<file path="src/rtl/proximity_pkg.sv">
// Shared types and defaults for the proximity sensor input conditioner.
// Contents: FSM state enum, default parameter values, debounce counter width helper.
package proximity_pkg;

  typedef enum logic [1:0] {
    CLEAR    = 2'd0,
    QUAL_SET = 2'd1,
    DETECT   = 2'd2,
    QUAL_CLR = 2'd3
  } prox_state_e;

  localparam int unsigned SYNC_STAGES_DEF     = 2;
  localparam int unsigned DEBOUNCE_CYCLES_DEF = 8;
  localparam int unsigned GLITCH_W_DEF        = 8;

  // ceil(log2(n)), floored at one bit so the counter always exists.
  function automatic int unsigned cnt_width(input int unsigned n);
    int unsigned w;
    w = $clog2(n);
    return (w < 1) ? 1 : w;
  endfunction

endpackage

</file>
<file path="src/rtl/proximity_sync.sv">
// Multi-flop synchronizer for the asynchronous proximity pin.
// Ports: clk, rst_n (async active-low), d (raw async input), s (synchronized output).
module proximity_sync
  import proximity_pkg::*;
#(
  parameter int unsigned SYNC_STAGES = SYNC_STAGES_DEF
) (
  input  logic clk,
  input  logic rst_n,
  input  logic d,
  output logic s
);

  logic [SYNC_STAGES-1:0] chain;

  always_ff @(posedge clk or negedge rst_n) begin
    if (!rst_n) begin
      chain <= '0;
    end else begin
      chain <= {chain[SYNC_STAGES-2:0], d};
    end
  end

  assign s = chain[SYNC_STAGES-1];

endmodule

</file>
<file path="src/rtl/proximity_input_conditioner.sv">
// Conditions the raw proximity pin into a debounced level z for the rotation controller.
// Ports: clk, rst_n (async active-low), sensor_raw (async pin), glitch_clr (sync clear),
//        z (debounced level), z_rise/z_fall (one-cycle edge strobes),
//        glitch_cnt (saturating count of aborted qualifications).
module proximity_input_conditioner
  import proximity_pkg::*;
#(
  parameter int unsigned SYNC_STAGES     = SYNC_STAGES_DEF,
  parameter int unsigned DEBOUNCE_CYCLES = DEBOUNCE_CYCLES_DEF,
  parameter int unsigned GLITCH_W        = GLITCH_W_DEF
) (
  input  logic                clk,
  input  logic                rst_n,
  input  logic                sensor_raw,
  input  logic                glitch_clr,
  output logic                z,
  output logic                z_rise,
  output logic                z_fall,
  output logic [GLITCH_W-1:0] glitch_cnt
);

  localparam int unsigned   CW       = cnt_width(DEBOUNCE_CYCLES);
  localparam logic [CW-1:0] CNT_ONE  = CW'(1);
  localparam logic [CW-1:0] CNT_LAST = CW'(DEBOUNCE_CYCLES - 1);

  logic          s;
  prox_state_e   state_q, state_d;
  logic [CW-1:0] cnt_q, cnt_d;
  logic          z_d, rise_d, fall_d;
  logic          glitch;

  proximity_sync #(
    .SYNC_STAGES(SYNC_STAGES)
  ) u_sync (
    .clk  (clk),
    .rst_n(rst_n),
    .d    (sensor_raw),
    .s    (s)
  );

  always_ff @(posedge clk or negedge rst_n) begin
    if (!rst_n) begin
      state_q <= CLEAR;
      cnt_q   <= '0;
      z       <= 1'b0;
      z_rise  <= 1'b0;
      z_fall  <= 1'b0;
    end else begin
      state_q <= state_d;
      cnt_q   <= cnt_d;
      z       <= z_d;
      z_rise  <= rise_d;
      z_fall  <= fall_d;
    end
  end

  always_comb begin
    state_d = state_q;
    cnt_d   = cnt_q;
    z_d     = z;
    rise_d  = 1'b0;
    fall_d  = 1'b0;
    glitch  = 1'b0;
    case (state_q)
      CLEAR: begin
        z_d = 1'b0;
        if (s) begin
          state_d = QUAL_SET;
          cnt_d   = CNT_ONE;
        end
      end
      QUAL_SET: begin
        if (s) begin
          if (cnt_q == CNT_LAST) begin
            state_d = DETECT;
            cnt_d   = '0;
            z_d     = 1'b1;
            rise_d  = 1'b1;
          end else begin
            cnt_d = cnt_q + CNT_ONE;
          end
        end else begin
          state_d = CLEAR;
          cnt_d   = '0;
          glitch  = 1'b1;
        end
      end
      DETECT: begin
        z_d = 1'b1;
        if (!s) begin
          state_d = QUAL_CLR;
          cnt_d   = CNT_ONE;
        end
      end
      QUAL_CLR: begin
        if (!s) begin
          if (cnt_q == CNT_LAST) begin
            state_d = CLEAR;
            cnt_d   = '0;
            z_d     = 1'b0;
            fall_d  = 1'b1;
          end else begin
            cnt_d = cnt_q + CNT_ONE;
          end
        end else begin
          state_d = DETECT;
          cnt_d   = '0;
          glitch  = 1'b1;
        end
      end
      default: begin
        state_d = CLEAR;
        cnt_d   = '0;
        z_d     = 1'b0;
      end
    endcase
  end

  // Clear has priority over a same-edge glitch event.
  always_ff @(posedge clk or negedge rst_n) begin
    if (!rst_n) begin
      glitch_cnt <= '0;
    end else if (glitch_clr) begin
      glitch_cnt <= '0;
    end else if (glitch && (glitch_cnt != '1)) begin
      glitch_cnt <= glitch_cnt + {{(GLITCH_W-1){1'b0}}, 1'b1};
    end
  end

endmodule
</file>
<file path="config.mk">
export PLATFORM = ihp-sg13g2
export DESIGN_NAME = proximity_input_conditioner
export DESIGN_NICKNAME = d
export VERILOG_FILES = /design/src/rtl/proximity_pkg.sv /design/src/rtl/proximity_sync.sv /design/src/rtl/proximity_input_conditioner.sv
export SDC_FILE = /design/constraint.sdc
export NUM_CORES = 1
export LEC_CHECK = 0
export ABC_AREA = 1
export BUFFER_PORTS_ARGS = -buffer_cell sg13g2_buf_2
export CAP_MARGIN = 30
export CORE_AREA = 24 24 87 90
export DETAILED_ROUTE_END_ITERATION = 10
export DIE_AREA = 0 0 111 114
export HOLD_SLACK_MARGIN = 0.08
export PLACE_DENSITY = 0.56
export SETUP_SLACK_MARGIN = 0.5
export SLEW_MARGIN = 20
export SYNTH_ARGS = -nofsm -noshare
export SYNTH_HDL_FRONTEND = slang
export SYNTH_SLANG_ARGS = --single-unit
</file>
<file path="constraint.sdc">
create_clock -name clk -period 1.5 [get_ports clk]
set_input_delay 0 -clock clk [delete_from_list [all_inputs] [get_ports clk]]
set_output_delay 0 -clock clk [all_outputs]
set_load 0.05 [all_outputs]
</file>
# Word level (Yosys, flattened, before mapping)
# Index checks and enable logic that the tools add are counted.
# classes
addsub	2
eq_ne	13
muxes	28
n_reduce_logical	6
# ops
cell	n
$mux 8	2
$mux 3	5
$mux 2	6
$pmux 3 s4	1
$mux 1	11
$add 8x1->8 const B	1
$ne 2x2->1 const B	4
$ne 8x8->1 const B	1
$pmux 2 s4	1
$reduce_and 4->1	2
$eq 2x2->1 const B	2
$ne 2x1->1 const B	2
$pmux 1 s4	1
$add 3x1->3 const B	1
$eq 3x3->1 const B	1
$ne 3x2->1 const B	1
$ne 3x3->1 const B	1
$eq 2x1->1 const B	1
$logic_not 2->1	1
$pmux 1 s2	1
$reduce_and 2->1	1
$reduce_bool 2->1	1
$logic_and 1x1->1	1
# totals
ff_bits	18
input_bits	4
out_inout_bits	11
wordCells	56

# Longest topological paths before layout
# Gate-level depths: netlist of the first run.
# logic_depth
depth_word	5
mapped_depth	8
ltp_nobuf	8

# By module
# From an unflattened synthesis of the first run, not the netlist that was laid out.
# unflattened
hier_cells	98
area_unflattened_um2	1516.8
# modules_own_cells
mod	instances	cells_each	area_each_um2	seq_area_each_um2
proximity_input_conditioner	1	96	1418.9	783.8
proximity_sync	1	2	98.0	98.0

# Least setup slack after synthesis of the first run
# No wires, ideal clock.
# synth_timing
path_type	reg2reg
start	register glitch_cnt[0]
end	register glitch_cnt[4]
setup_time_ns	0.120
t_arrival_ns	0.983
t_required_ns	1.380
setup_slack_ns	0.398
stages_incl_launch_ff	8
n_path_buf	0
period_less_slack_ns	1.102
cell_sequence	dfrbpq_1 nand2_2 nor3_2 nand4_1 nand2_2 nand2_2 nand2_1 nand2_1
# synth_between
elab_chain_len	3
word_cells_on_any_way	6
cone_classes	add/sub: 1; eq/ne: 1; mux: 2; reduce/logical: 2
# synth_rtl
element	line	rtl
start, declared	proximity_input_conditioner.sv:19	output logic [GLITCH_W-1:0] glitch_cnt
start signal, assigned	proximity_input_conditioner.sv:126	glitch_cnt <= glitch_cnt + {{(GLITCH_W-1){1'b0}}, 1'b1};
$add 8x1->8 or $ne 8x8->1 (tied branches)	proximity_input_conditioner.sv:126, proximity_input_conditioner.sv:125	
$mux 8 or $logic_and 1x1->1 (tied branches)	proximity_input_conditioner.sv:125	end else if (glitch && (glitch_cnt != '1)) begin
$mux 8 or $reduce_bool 2->1 (tied branches)	n/a	
# Parallel ways exist; a longest one is shown, timed or not. The select of a mux whose other input is x is not followed.
# A chain may end at the register's enable or synchronous reset.

# Worst setup path in the final report of the first run
# Ends and elaborated chain as after synthesis.

==> impl_metrics.csv, run 1 <==
group,metric,value,unit
status,outcome,"completed",
cells_and_area,number_of_standard_cells_in_the_layout_taps_in_and_fillers_out,133,
timing,slew_violations,0,
clock_network,clk_pin_slew,0.06,ns
timing,timing.final.hold_violations,0,
timing,maxClockFrequency,1006,MHz
synthesis,synthesis.area,0.001528,sq mm
global_route,grt-ovfl-total,0,
synthesis,synth-warning-count,1,
power_and_ir_drop,power.combinational.fraction,20.1,%
timing,fanout_violations,0,
global_route,global_route_wire_length_before_repair,4.219,mm
cells_and_area,post_route_cells_drive_above_1_share,28.57,%
critical_path,highest_fanout_seen_on_the_critical_path,6,
critical_path,timing.setup.critical_path_class,"register to register",
clock_network,tritoncts_clock_tree,"built",
synthesis,ys_seq_area_share,57.72,%
die,starting_density_of_the_core,40.17,%
global_route,globalRoutemetal3Util,5.001,%
synthesis,synth.area.top_cells,"dfrbpq_1 (58%), nand2_1 (8.1%), nor2_1 (6.7%)",
synthesis,synth.ff_latch_count,18,
global_route,antenna_found_initial,0,
clock_network,clock_tree.htree_level_count,2,
min_path,holdCritPathClass,"register to register",
placement,gp_congestion,0.4830,
global_route,grt_pass1_vias,719,
placement,buffer_ports.inserted,14,
timing,min_period,0.9943,ns
placement,dp_cells,115,
die,io-pin-count,15,
power_and_ir_drop,fraction_of_power_consumed_by_sequential_logic,64.6,%
route,antenna_left,0,
synthesis,synthesis.area_per_instance,15.59,sq um
timing,worst_slew_margin_rel,91.63,%
synthesis,synth.top_cells.by_count,"dfrbpq_1 (18), nand2_1 (17), inv_1 (14), nor2_1 (14), nand3_1 (7)",
cells_and_area,area_growth,23.16,%
clock_network,clockRootBuffer,"buf_2",
power_and_ir_drop,power.leakage,0.1247,uW
timing,worst_slew_pin_slew,0.2099,ns
critical_path,timing.critical_path.arrival,1.08,ns
synthesis,yosysMostFrequentCell,"dfrbpq_1",
clock_network,tritoncts.num_buffers,5,
power_and_ir_drop,fraction_of_power_consumed_by_the_clock_network,15.3,%
route,wl_per_cell,20.52,um
synthesis,synth_largest_type_area_fraction,57.72,%
critical_path,worst-r2r-setup-slack,0.51,ns
route,drt-total-wl,2.729,mm
job,max-cap-violations,0,
clock_network,clock_insertion_delay_at_the_later_pin_of_the_skew_report,0.19,ns
route,drt-initial-drc-count,56,
synthesis,synthDistinctLibCells,17,
critical_path,crit_path_end_kind,"register",
route,via_count,742,
global_route,grt_use_metal4,0,%
die,floorplan.rows,16,
global_route,metal2_layer_usage_reported_by_global_route,8.214,%
cells_and_area,num_antenna_cells,0,
die,tap-cell-count,0,
die,die-width,111,um
synthesis,postSynthNetCount,102,
route,detail_route.vias_per_cell,5.579,
clock_network,clock-sinks,18,
clock_network,clock_path_buffers,2,
power_and_ir_drop,power_switching_share,25.71,%
timing,setup_viol,0,
power_and_ir_drop,worst_ir_drop_vdd,0.003696,V
critical_path,critPathLaunchType,"register",
synthesis,synthDominantAreaCellType,"dfrbpq_1",
power_and_ir_drop,net_switching_power_figure,317.2,uW
synthesis,netlist_instances,98,
timing,final_min_period_over_clock_period,66.29,%
power_and_ir_drop,p_int,916.6,uW
die,die_y,114,um
placement,dp_hpwl,1.998,mm
synthesis,postSynth.topFlopCell,"dfrbpq_1",
die,die-area,0.01265,sq mm
timing,final.setup.tns,0,ns
global_route,grt_max_degree,9,
timing,rsz0062_at_grt,"true",
global_route,gr-max-usage-layer,"Metal2",
cells_and_area,finalNetCount,136,
die,design.core.area,0.003803,sq mm
timing,finClkSkew,0.01078,ns
route,route.detailed.drc,0,
critical_path,crit_required,1.59,ns
route,drt_pre_antenna_iters,4,
global_route,grt_use_total,3.196,%
power_and_ir_drop,power.density_cell_area,655.8,mW/mm^2
==> final cells by class <==
| class | count | area [sq um] |
|---|---|---|
| fillers | 246 | 1921 |
| repair buffers | 27 | 248.6 |
| inverters | 15 | 85.28 |
| clock inverters | 2 | 10.89 |
| clock buffers | 6 | 52.62 |
| flip-flops and latches | 18 | 889.1 |
| multi-input cells | 65 | 595.1 |
==> registers in the layout (all words and copies together), names as in the netlist <==
register / flops
cnt_q: 3
glitch_cnt: 8
state_q: 2
u_sync.chain: 2
z: 1
z_fall: 1
z_rise: 1
==> kinds of logic after synthesis <==
kind of cell | count (synthesis) | synth area share, %
AND/OR/NAND/NOR | 55 | 30.52
flip-flops | 18 | 57.72
buffers and inverters | 15 | 5.463
AO/OA/AOI/OAI | 9 | 5.344
XOR/XNOR | 1 | 0.9501
==> critical path, cell delays in order (launching register included) <==
cell and delay [ns]:
dfrbpq_2 0.21, nand2_2 0.08, nor3_2 0.12, nand4_1 0.20, nand2_2 0.11, nand2_2 0.09, nand2_1 0.05, nand2_1 0.04
==> power by group through the flow <==
| stage | Combinational, uW | Clock [uW] | Sequential, uW |
|---|---|---|---|
| global route | 282 | 217 | 803 |
| CTS | 235 | 191 | 797 |
| floorplan | 113 | 0 | 851 |
| finish | 249 | 189 | 797 |
| global placement | 222 | 0 | 809 |
| detailed placement | 223 | 0 | 812 |
==> cells in the final DEF, fill, tap and decap left out <==
cell	count
nand3_1	7
a21oi_1	3
o21ai_1	6
dlygate4sd3_1	3
inv_1	15
inv_2	2
nand2_2	9
nor2_2	2
nand2b_1	1
nor3_1	4
nor2b_2	1
nor3_2	1
buf_2	19
nand3b_1	1
nor4_1	1
buf_1	11
nand4_1	3
nand2_1	11
dfrbpq_1	14
nor2_1	12
nor2b_1	2
dfrbpq_2	4
xnor2_1	1
==> timing repair <==
| action | 4_1_cts | 5_1_grt |
|---|---|---|
| gates resized for setup | 0 | 10 |
| endpoints found under the setup margin | 5 | 9 |
| pin swaps | 2 | 6 |
| hold buffers | 3 | 0 |
| setup buffers | 3 | 4 |
| endpoints found under the hold margin | 12 | 0 |
==> metrics by stage <==
step	cell area (sq um)	power [uW]	setup WS, ns	hold WS [ns]	util [%]
after detailed placement	1684	1035	0.4706	0.09257	44.27
after global placement	1684	1031	0.5221	0.09273	44.27
final	1882	1234	0.5057	0.2030	49.48
after floorplan	1535	963.6	0.4970	0.03223	-
after CTS	1818	1224	0.5094	0.2062	47.81
after global routing	1882	1302	0.4159	0.2159	49.48
==> final timing paths <==
check | from | to | cells past startpoint
min in group asynchronous | rst_n | glitch_cnt[3] | 2
setup / recovery | glitch_cnt[0] | glitch_cnt[4] | 7
setup reg to reg | glitch_cnt[0] | glitch_cnt[4] | 7
hold / removal | u_sync.chain[0] | u_sync.chain[1] | 0
max in group asynchronous | rst_n | z_rise | 3
hold reg to reg | u_sync.chain[0] | u_sync.chain[1] | 0
==> routing by layer <==
metal   routed length [um]  up-vias  part of all wire (%)
Metal1                   -      400                     -
Metal2                1546      322                    57
Metal3                1098       20                    40
Metal4                  83        0                   3.0
Metal5                   0        -                     0
Note: power is estimated with default switching activity, not from simulation.
==> inputs of run 2 (changes only) <==
--- a/config.mk
+++ b/config.mk
@@ -5,7 +5,7 @@
 export SDC_FILE = /design/constraint.sdc
 export NUM_CORES = 1
 export LEC_CHECK = 0
-export ABC_AREA = 1
+export ABC_AREA = 0
 export BUFFER_PORTS_ARGS = -buffer_cell sg13g2_buf_2
 export CAP_MARGIN = 30
 export CORE_AREA = 24 24 87 90
==> constraint.sdc (replaced) <==
create_clock -name clk -period 1 [get_ports clk]
set_input_delay 0 -clock clk [delete_from_list [all_inputs] [get_ports clk]]
set_output_delay 0 -clock clk [all_outputs]
set_load 0.05 [all_outputs]
==> run 2 against run 1 <==
Cell area increased by 21%. Synthesized cell count decreased by 12%. Clock skew decreased by 0.0042 ns. Largest power group unchanged. Synthesized area decreased by 0.24%. Largest cell class unchanged.
==> impl_metrics.csv, run 2 <==
group,metric,value,unit
status,outcome,"completed",
route,detailroute.wirelength.metal4,112,um
cells_and_area,area_growth,49.52,%
route,drt-initial-drc-count,72,
clock_network,clockRootBuffer,"buf_2",
die,starting_density_of_the_core,40.08,%
route,metal2_length,1.690,mm
synthesis,synthesis.area_per_instance,17.72,sq um
placement,gp_congestion,0.4685,
global_route,grt_max_degree,9,
critical_path,worstPathBufferInverterCount,1,
power_and_ir_drop,worst_ir_drop_vdd,0.009093,V
placement,dp_cells,105,
die,die-width,111,um
placement,buffer_ports.inserted,14,
timing,setup_viol,0,
cells_and_area,mostFrequentLayoutCell,"buf_1",
cells_and_area,fillers,218,
critical_path,timing.setup.critical_path_class,"register to register",
critical_path,highest_fanout_seen_on_the_critical_path,3,
route,metal3_wirelength,1.179,mm
timing,worst_hold_slack,0.09914,ns
clock_network,tritoncts.num_buffers,5,
die,die_y,114,um
timing,rsz0062_at_grt,"true",
min_path,whs_path_depth,3,
die,io-pin-count,15,
timing,maxClockFrequency,1129,MHz
critical_path,crit_path_max_incr_delay,0.21,ns
timing,final_min_period_over_clock_period,88.58,%
clock_network,clock_insertion_delay_at_the_later_pin_of_the_skew_report,0.19,ns
cells_and_area,registers.top_by_ff_count,"glitch_cnt",
route,wl_per_cell,21.30,um
cells_and_area,layout_top_registers,"glitch_cnt (8), cnt_q (3)",
global_route,grt_pass1_vias,739,
synthesis,synthesis.area,0.001524,sq mm
global_route,global_route_wire_length_before_repair,4.708,mm
route,detail_route.vias_per_cell,5.379,
die,tap-cell-count,0,
critical_path,cp_cell_sequence,"nand4_1 > buf_1 > nor3_2 > nor3_2 > mux2_1",
timing,fin_ws,0.1142,ns
job,max-cap-violations,0,
die,floorplan.rows,16,
clock_network,clk_pin_slew,0.06,ns
synthesis,synth_largest_type_area_fraction,57.86,%
cells_and_area,post_layout_utilization_of_the_core,59.92,%
critical_path,crit_path_end_kind,"register",
die,die-area,0.01265,sq mm
cells_and_area,commonest_non_fill_non_tap_cells_in_the_layout,"buf_1 (24), dfrbpq_2 (16), buf_2 (15)",
critical_path,rr_worst_depth,5,
timing,min_period,0.8858,ns
synthesis,postSynthNetCount,90,
route,via_count,753,
synthesis,ys_seq_area_share,57.86,%
critical_path,reg_to_reg_critical_path_endpoint,"glitch_cnt[2]",
min_path,timing.hold.worst_endpoint,"glitch_cnt[1]",
cells_and_area,post_route_cells_drive_above_1_share,40.00,%
route,drt_pre_antenna_iters,4,
critical_path,worst-r2r-setup-slack,0.11,ns
route,drt-total-wl,2.982,mm
critical_path,crit_required,1.08,ns
timing,worst_slew_margin_rel,91.19,%
synthesis,synth.top_cells.by_count,"dfrbpq_1 (18), nor3_1 (12), nor2_1 (9), nand2_1 (7)",
critical_path,worst_path_max_delay_cell,"dfrbpq_2",
synthesis,synth.area.top_cells,"dfrbpq_1 (58%), nor3_1 (7.1%), nor2_1 (4.3%)",
cells_and_area,number_of_standard_cells_in_the_layout_taps_in_and_fillers_out,140,
clock_network,clock_path_buffers,2,
global_route,grt_use_total,3.509,%
global_route,grt-ovfl-total,0,
power_and_ir_drop,power.density_cell_area,830.9,mW/mm^2
timing,final.setup.tns,0,ns
synthesis,synth.ff_latch_count,18,
die,design.core.area,0.003803,sq mm
cells_and_area,num_antenna_cells,0,
placement,dp_hpwl,1.949,mm
timing,slew_violations,0,
synthesis,netlist_instances,86,
min_path,hold_path_startpoint,"glitch_clr",
cells_and_area,largest_register_ff_count,8,
clock_network,clock-sinks,18,
critical_path,critPathTopFamily,"simple AND/OR/NAND/NOR gates",
critical_path,reg2reg_from,"glitch_cnt[3]",
timing,fanout_violations,0,
synthesis,synthDistinctLibCells,20,
timing,worst_slew_pin_slew,0.2210,ns
critical_path,critPathLaunchType,"register",
power_and_ir_drop,power.leakage,0.1091,uW
synthesis,synth-warning-count,1,
cells_and_area,finalNetCount,143,
global_route,antenna_found_initial,0,
critical_path,timing.critical_path.arrival,0.97,ns
timing,timing.final.hold_violations,0,
route,antenna_left,0,
min_path,holdCritPathClass,"input pin to register",
synthesis,yosysMostFrequentCell,"dfrbpq_1",
critical_path,timing.critical_path.mode_cell,"nor3_2",
route,route.detailed.drc,0,
synthesis,postSynth.topFlopCell,"dfrbpq_1",
clock_network,clock_tree.htree_level_count,2,
synthesis,synthDominantAreaCellType,"dfrbpq_1",
timing,finClkSkew,0.006603,ns
clock_network,tritoncts_clock_tree,"built",
placement,placement.setup.worst_slack,0.09163,ns
## run 2: changes by cell type after synthesis, moves of 2 or more
| cell | previous run | this run |
|---|---|---|
| nand2_2 | 3 | 0 |
| nand3_1 | 7 | 3 |
| a21oi_1 | 3 | 6 |
| and2_1 | 0 | 3 |
| xor2_1 | 0 | 2 |
| nor3_1 | 4 | 12 |
| nor2_1 | 14 | 9 |
| inv_1 | 14 | 4 |
| nand2_1 | 17 | 7 |
## run 2: worst max-delay path by stage
stage | slack (ns) | start | depth (start not counted) | end
floorplan | 0.1 | glitch_cnt[4] | 4 | glitch_cnt[6]
global placement | 0.12 | u_sync.chain[1] | 4 | glitch_cnt[6]
detailed placement | 0.09 | u_sync.chain[1] | 4 | glitch_cnt[4]
CTS | 0.13 | state_q[1] | 4 | glitch_cnt[2]
global route | 0.03 | u_sync.chain[1] | 5 | cnt_q[0]
finish | 0.11 | glitch_cnt[3] | 5 | glitch_cnt[2]
## run 2: layer usage
metal	part of all wire (%)	GRT usage, %	vias to the layer above
Metal4	3.8	0	0
Metal3	40	5.172	20
Metal5	0	0	-
Metal1	-	-	414
Metal2	57	9.449	319
## run 2: repair_timing
item / CTS / global route
pin swaps: 13 / 7
setup buffers: 14 / 10
gates resized for setup: 34 / 11
hold buffers: 3 / 0
setup endpoints to repair: 27 / 27
hold endpoints to repair: 6 / 0
## run 2: where the power goes
group | internal [uW] | switching (uW)
Sequential | 1130 | 61.9
Clock | 116 | 158
Combinational | 207 | 221
Total | 1450 | 441
## run 2: worst reg2reg max path, stage delays in order (launching register included)
cell and delay (ns):
dfrbpq_2 0.21, nand4_1 0.12, buf_1 0.10, nor3_2 0.14, nor3_2 0.07, mux2_1 0.13
## run 2: final cells by class
class | count | area, sq um | share of cell area [%]
Multi-Input combinational cell | 61 | 647.7 | 28.42
Sequential cell | 18 | 910.8 | 39.97
Clock buffer | 6 | 52.62 | 2.309
Inverter | 4 | 21.77 | 0.9554
Timing Repair Buffer | 49 | 635.0 | 27.87
Clock inverter | 2 | 10.89 | 0.4777
## run 2: kinds of logic (layout without fill, tap and decap cells)
kind of cell / after synthesis / count (layout) / share of synthesized area [%]
AND/OR/NAND/NOR: 42 / 42 / 23.81
AO/OA/AOI/OAI: 13 / 13 / 7.976
XOR/XNOR: 4 / 4 / 3.810
flip-flops: 18 / 18 / 57.86
multiplexers: 2 / 2 / 2.500
buffers and inverters: 7 / 61 / 4.048
## run 2: through the flow
step | total power (uW) | instance area (sq um)
2_1_floorplan | 1422 | 1559
4_1_cts | 1863 | 2146
6_report | 1894 | 2279
3_5_place_dp | 1492 | 1704
5_1_grt | 1990 | 2279
3_3_place_gp | 1489 | 1704
==> inputs of run 3 (changes only) <==
--- a/config.mk
+++ b/config.mk
@@ -13,6 +13,7 @@
 export DIE_AREA = 0 0 111 114
 export HOLD_SLACK_MARGIN = 0.08
 export PLACE_DENSITY = 0.56
+export REMOVE_ABC_BUFFERS = 1
 export SETUP_SLACK_MARGIN = 0.5
 export SLEW_MARGIN = 20
 export SYNTH_ARGS = -nofsm -noshare
==> run 3 against run 2 <==
Clock-buffer cell count is 1 lower. Critical path depth stayed put. Total power grew 2.6%. Sequential share of layout area down 0.72 points. Sequential power hardly changed. Via count up 5.6%. Cell count decreased by 4.3%. Clock power is 6% lower. Core utilization grew 0.62 points. First-iteration DRC count decreased by 32%. Hold slack better by 0.022 ns. Clock skew is 0.0015 ns higher. Largest power group unchanged.
==> impl_metrics.csv, run 3 (synthesis results as in run 2) <==
group,metric,value,unit
critical_path,reg_to_reg_critical_path_endpoint,"glitch_cnt[2]",
timing,finClkSkew,0.008142,ns
route,detail_route.vias_per_cell,5.933,
die,io-pin-count,15,
power_and_ir_drop,p_total,1943,uW
cells_and_area,area_growth,51.07,%
route,wl_per_cell,23.72,um
power_and_ir_drop,power.density_cell_area,843.9,mW/mm^2
timing,maxClockFrequency,1116,MHz
die,starting_density_of_the_core,40.08,%
timing,worst_slew_pin_slew,0.2072,ns
global_route,antenna_found_initial,0,
cells_and_area,finalNetCount,138,
cells_and_area,mostFrequentLayoutCell,"buf_2",
power_and_ir_drop,p_int,1481,uW
clock_network,clock_path_buffers,2,
timing,setup_viol,0,
global_route,grt_use_total,3.788,%
cells_and_area,commonest_non_fill_non_tap_cells_in_the_layout,"buf_2 (16), buf_1 (15), buf_8 (13)",
clock_network,tritoncts.num_buffers,5,
critical_path,critPathLaunchType,"register",
die,design.core.area,0.003803,sq mm
cells_and_area,num_antenna_cells,0,
critical_path,timing.setup.critical_path_class,"register to register",
route,drt-initial-drc-count,49,
critical_path,timing.critical_path.arrival,0.97,ns
clock_network,clock-sinks,18,
timing,rsz0062_at_grt,"true",
global_route,grt_pass1_vias,812,
placement,buffer_ports.inserted,14,
min_path,timing.hold.worst_endpoint,"glitch_cnt[3]",
placement,dp_cells,106,
critical_path,crit_required,1.07,ns
route,antenna_left,0,
clock_network,tritoncts_clock_tree,"built",
power_and_ir_drop,power.combinational.fraction,24.7,%
critical_path,worst-r2r-setup-slack,0.10,ns
status,outcome,"completed",
placement,dp_hpwl,2.013,mm
clock_network,clock_insertion_delay_at_the_later_pin_of_the_skew_report,0.19,ns
cells_and_area,multi_input_comb_area,665.9,sq um
critical_path,rr_worst_depth,5,
cells_and_area,registers.top_by_ff_count,"glitch_cnt",
cells_and_area,layout_top_registers,"glitch_cnt (8), cnt_q (3)",
power_and_ir_drop,fraction_of_power_consumed_by_the_clock_network,13.2,%
critical_path,crit_path_end_kind,"register",
global_route,global_route_wire_length_before_repair,5.176,mm
cells_and_area,stdcell_area,0.002302,sq mm
global_route,grt_max_degree,8,
global_route,grt-ovfl-total,0,
timing,slew_violations,0,
cells_and_area,final-seq-area,903.6,sq um
placement,dpl-instance-area,0.001678,sq mm
die,tap-cell-count,0,
timing,timing.final.hold_violations,0,
power_and_ir_drop,net_switching_power_figure,462.3,uW
timing,final_min_period_over_clock_period,89.60,%
clock_network,clockRootBuffer,"buf_2",
timing,worst_slew_margin_rel,91.74,%
timing,fanout_violations,0,
route,route.detailed.drc,0,
clock_network,clk_pin_slew,0.06,ns
clock_network,clock_tree.htree_level_count,2,
cells_and_area,number_of_standard_cells_in_the_layout_taps_in_and_fillers_out,134,
min_path,whs_path_depth,3,
route,via_count,795,
cells_and_area,post_route_cells_drive_above_1_share,43.28,%
timing,worst_hold_slack,0.1214,ns
min_path,holdCritPathClass,"input pin to register",
timing,min_period,0.8960,ns
power_and_ir_drop,power_switching_share,23.79,%
critical_path,reg2reg_from,"glitch_cnt[5]",
min_path,hold_path_startpoint,"glitch_clr",
critical_path,highest_fanout_seen_on_the_critical_path,3,
die,die_y,114,um
route,drt-total-wl,3.178,mm
die,die-width,111,um
die,die-area,0.01265,sq mm
cells_and_area,largest_register_ff_count,8,
power_and_ir_drop,worst_ir_drop_vdd,0.005571,V
placement,gp_congestion,0.4772,
power_and_ir_drop,power.leakage,0.1155,uW
die,floorplan.rows,16,
cells_and_area,fillers,190,
route,drt_pre_antenna_iters,4,
power_and_ir_drop,fraction_of_power_consumed_by_sequential_logic,62.1,%
job,max-cap-violations,0,
run 3: cell count changes in the layout (fill, tap and decap cells not counted), moves of 2 or more:
cell | before | now
dfrbpq_1 | 2 | 6
nor3_2 | 7 | 9
buf_1 | 24 | 15
nor3_1 | 5 | 3
dfrbpq_2 | 16 | 12
run 3: cell type report:
| cell class | instances | area share (%) |
|---|---|---|
| sequential | 18 | 39.24 |
| multi-input combinational | 61 | 28.92 |
| timing repair buffer | 44 | 28.45 |
| clock buffer | 5 | 1.970 |
| inverter | 4 | 0.9456 |
| clock inverter | 2 | 0.4728 |
run 3: stage by stage:
step | TNS, ns | utilization [%] | worst slack, ns
2_1_floorplan | -0.03099 | - | -0.03099
3_3_place_gp | 0 | 44.13 | 0.04266
3_5_place_dp | 0 | 44.13 | 0.04603
4_1_cts | 0 | 55.20 | 0.1416
5_1_grt | 0 | 60.54 | 0.05856
6_report | 0 | 60.54 | 0.1040
run 3: worst max-delay path by stage:
stage                              from       endpoint  slack, ns  depth (start not counted)
after floorplan           glitch_cnt[4]  glitch_cnt[2]      -0.03                          4
after global placement    glitch_cnt[4]  glitch_cnt[2]       0.04                          4
after detailed placement  glitch_cnt[4]  glitch_cnt[2]       0.05                          4
after CTS                 glitch_cnt[5]  glitch_cnt[6]       0.14                          5
after global routing      glitch_cnt[4]  glitch_cnt[2]       0.06                          5
final                     glitch_cnt[5]  glitch_cnt[2]       0.10                          5
run 3: worst max-delay path, stage by stage (launching register included):
cell and delay [ns]:
dfrbpq_2 0.20, nand4_1 0.13, buf_1 0.11, nor3_2 0.13, nor3_2 0.08, mux2_1 0.13
run 3: repair_timing:
action,CTS,global route
cloned,0,0
pin swaps,13,7
gates resized for setup,41,20
setup endpoints to repair,27,27
hold buffers,3,0
setup buffers,12,6
endpoints found under the hold margin,8,0
run 3: power groups by stage:
stage               sequential, uW  clock [uW]  combinational (uW)
floorplan                     1240           0                 134
global placement              1190           0                 283
detailed placement            1200           0                 289
CTS                           1200         269                 398
global route                  1210         295                 522
finish                        1210         257                 480
run 3: per-layer routing:
metal / vias up / GRT usage (%) / wire [um]
Metal1: 404 / - / -
Metal2: 369 / 9.526 / 1699
Metal3: 20 / 6.081 / 1387
Metal4: 2 / 0 / 77
Metal5: - / 0 / 14
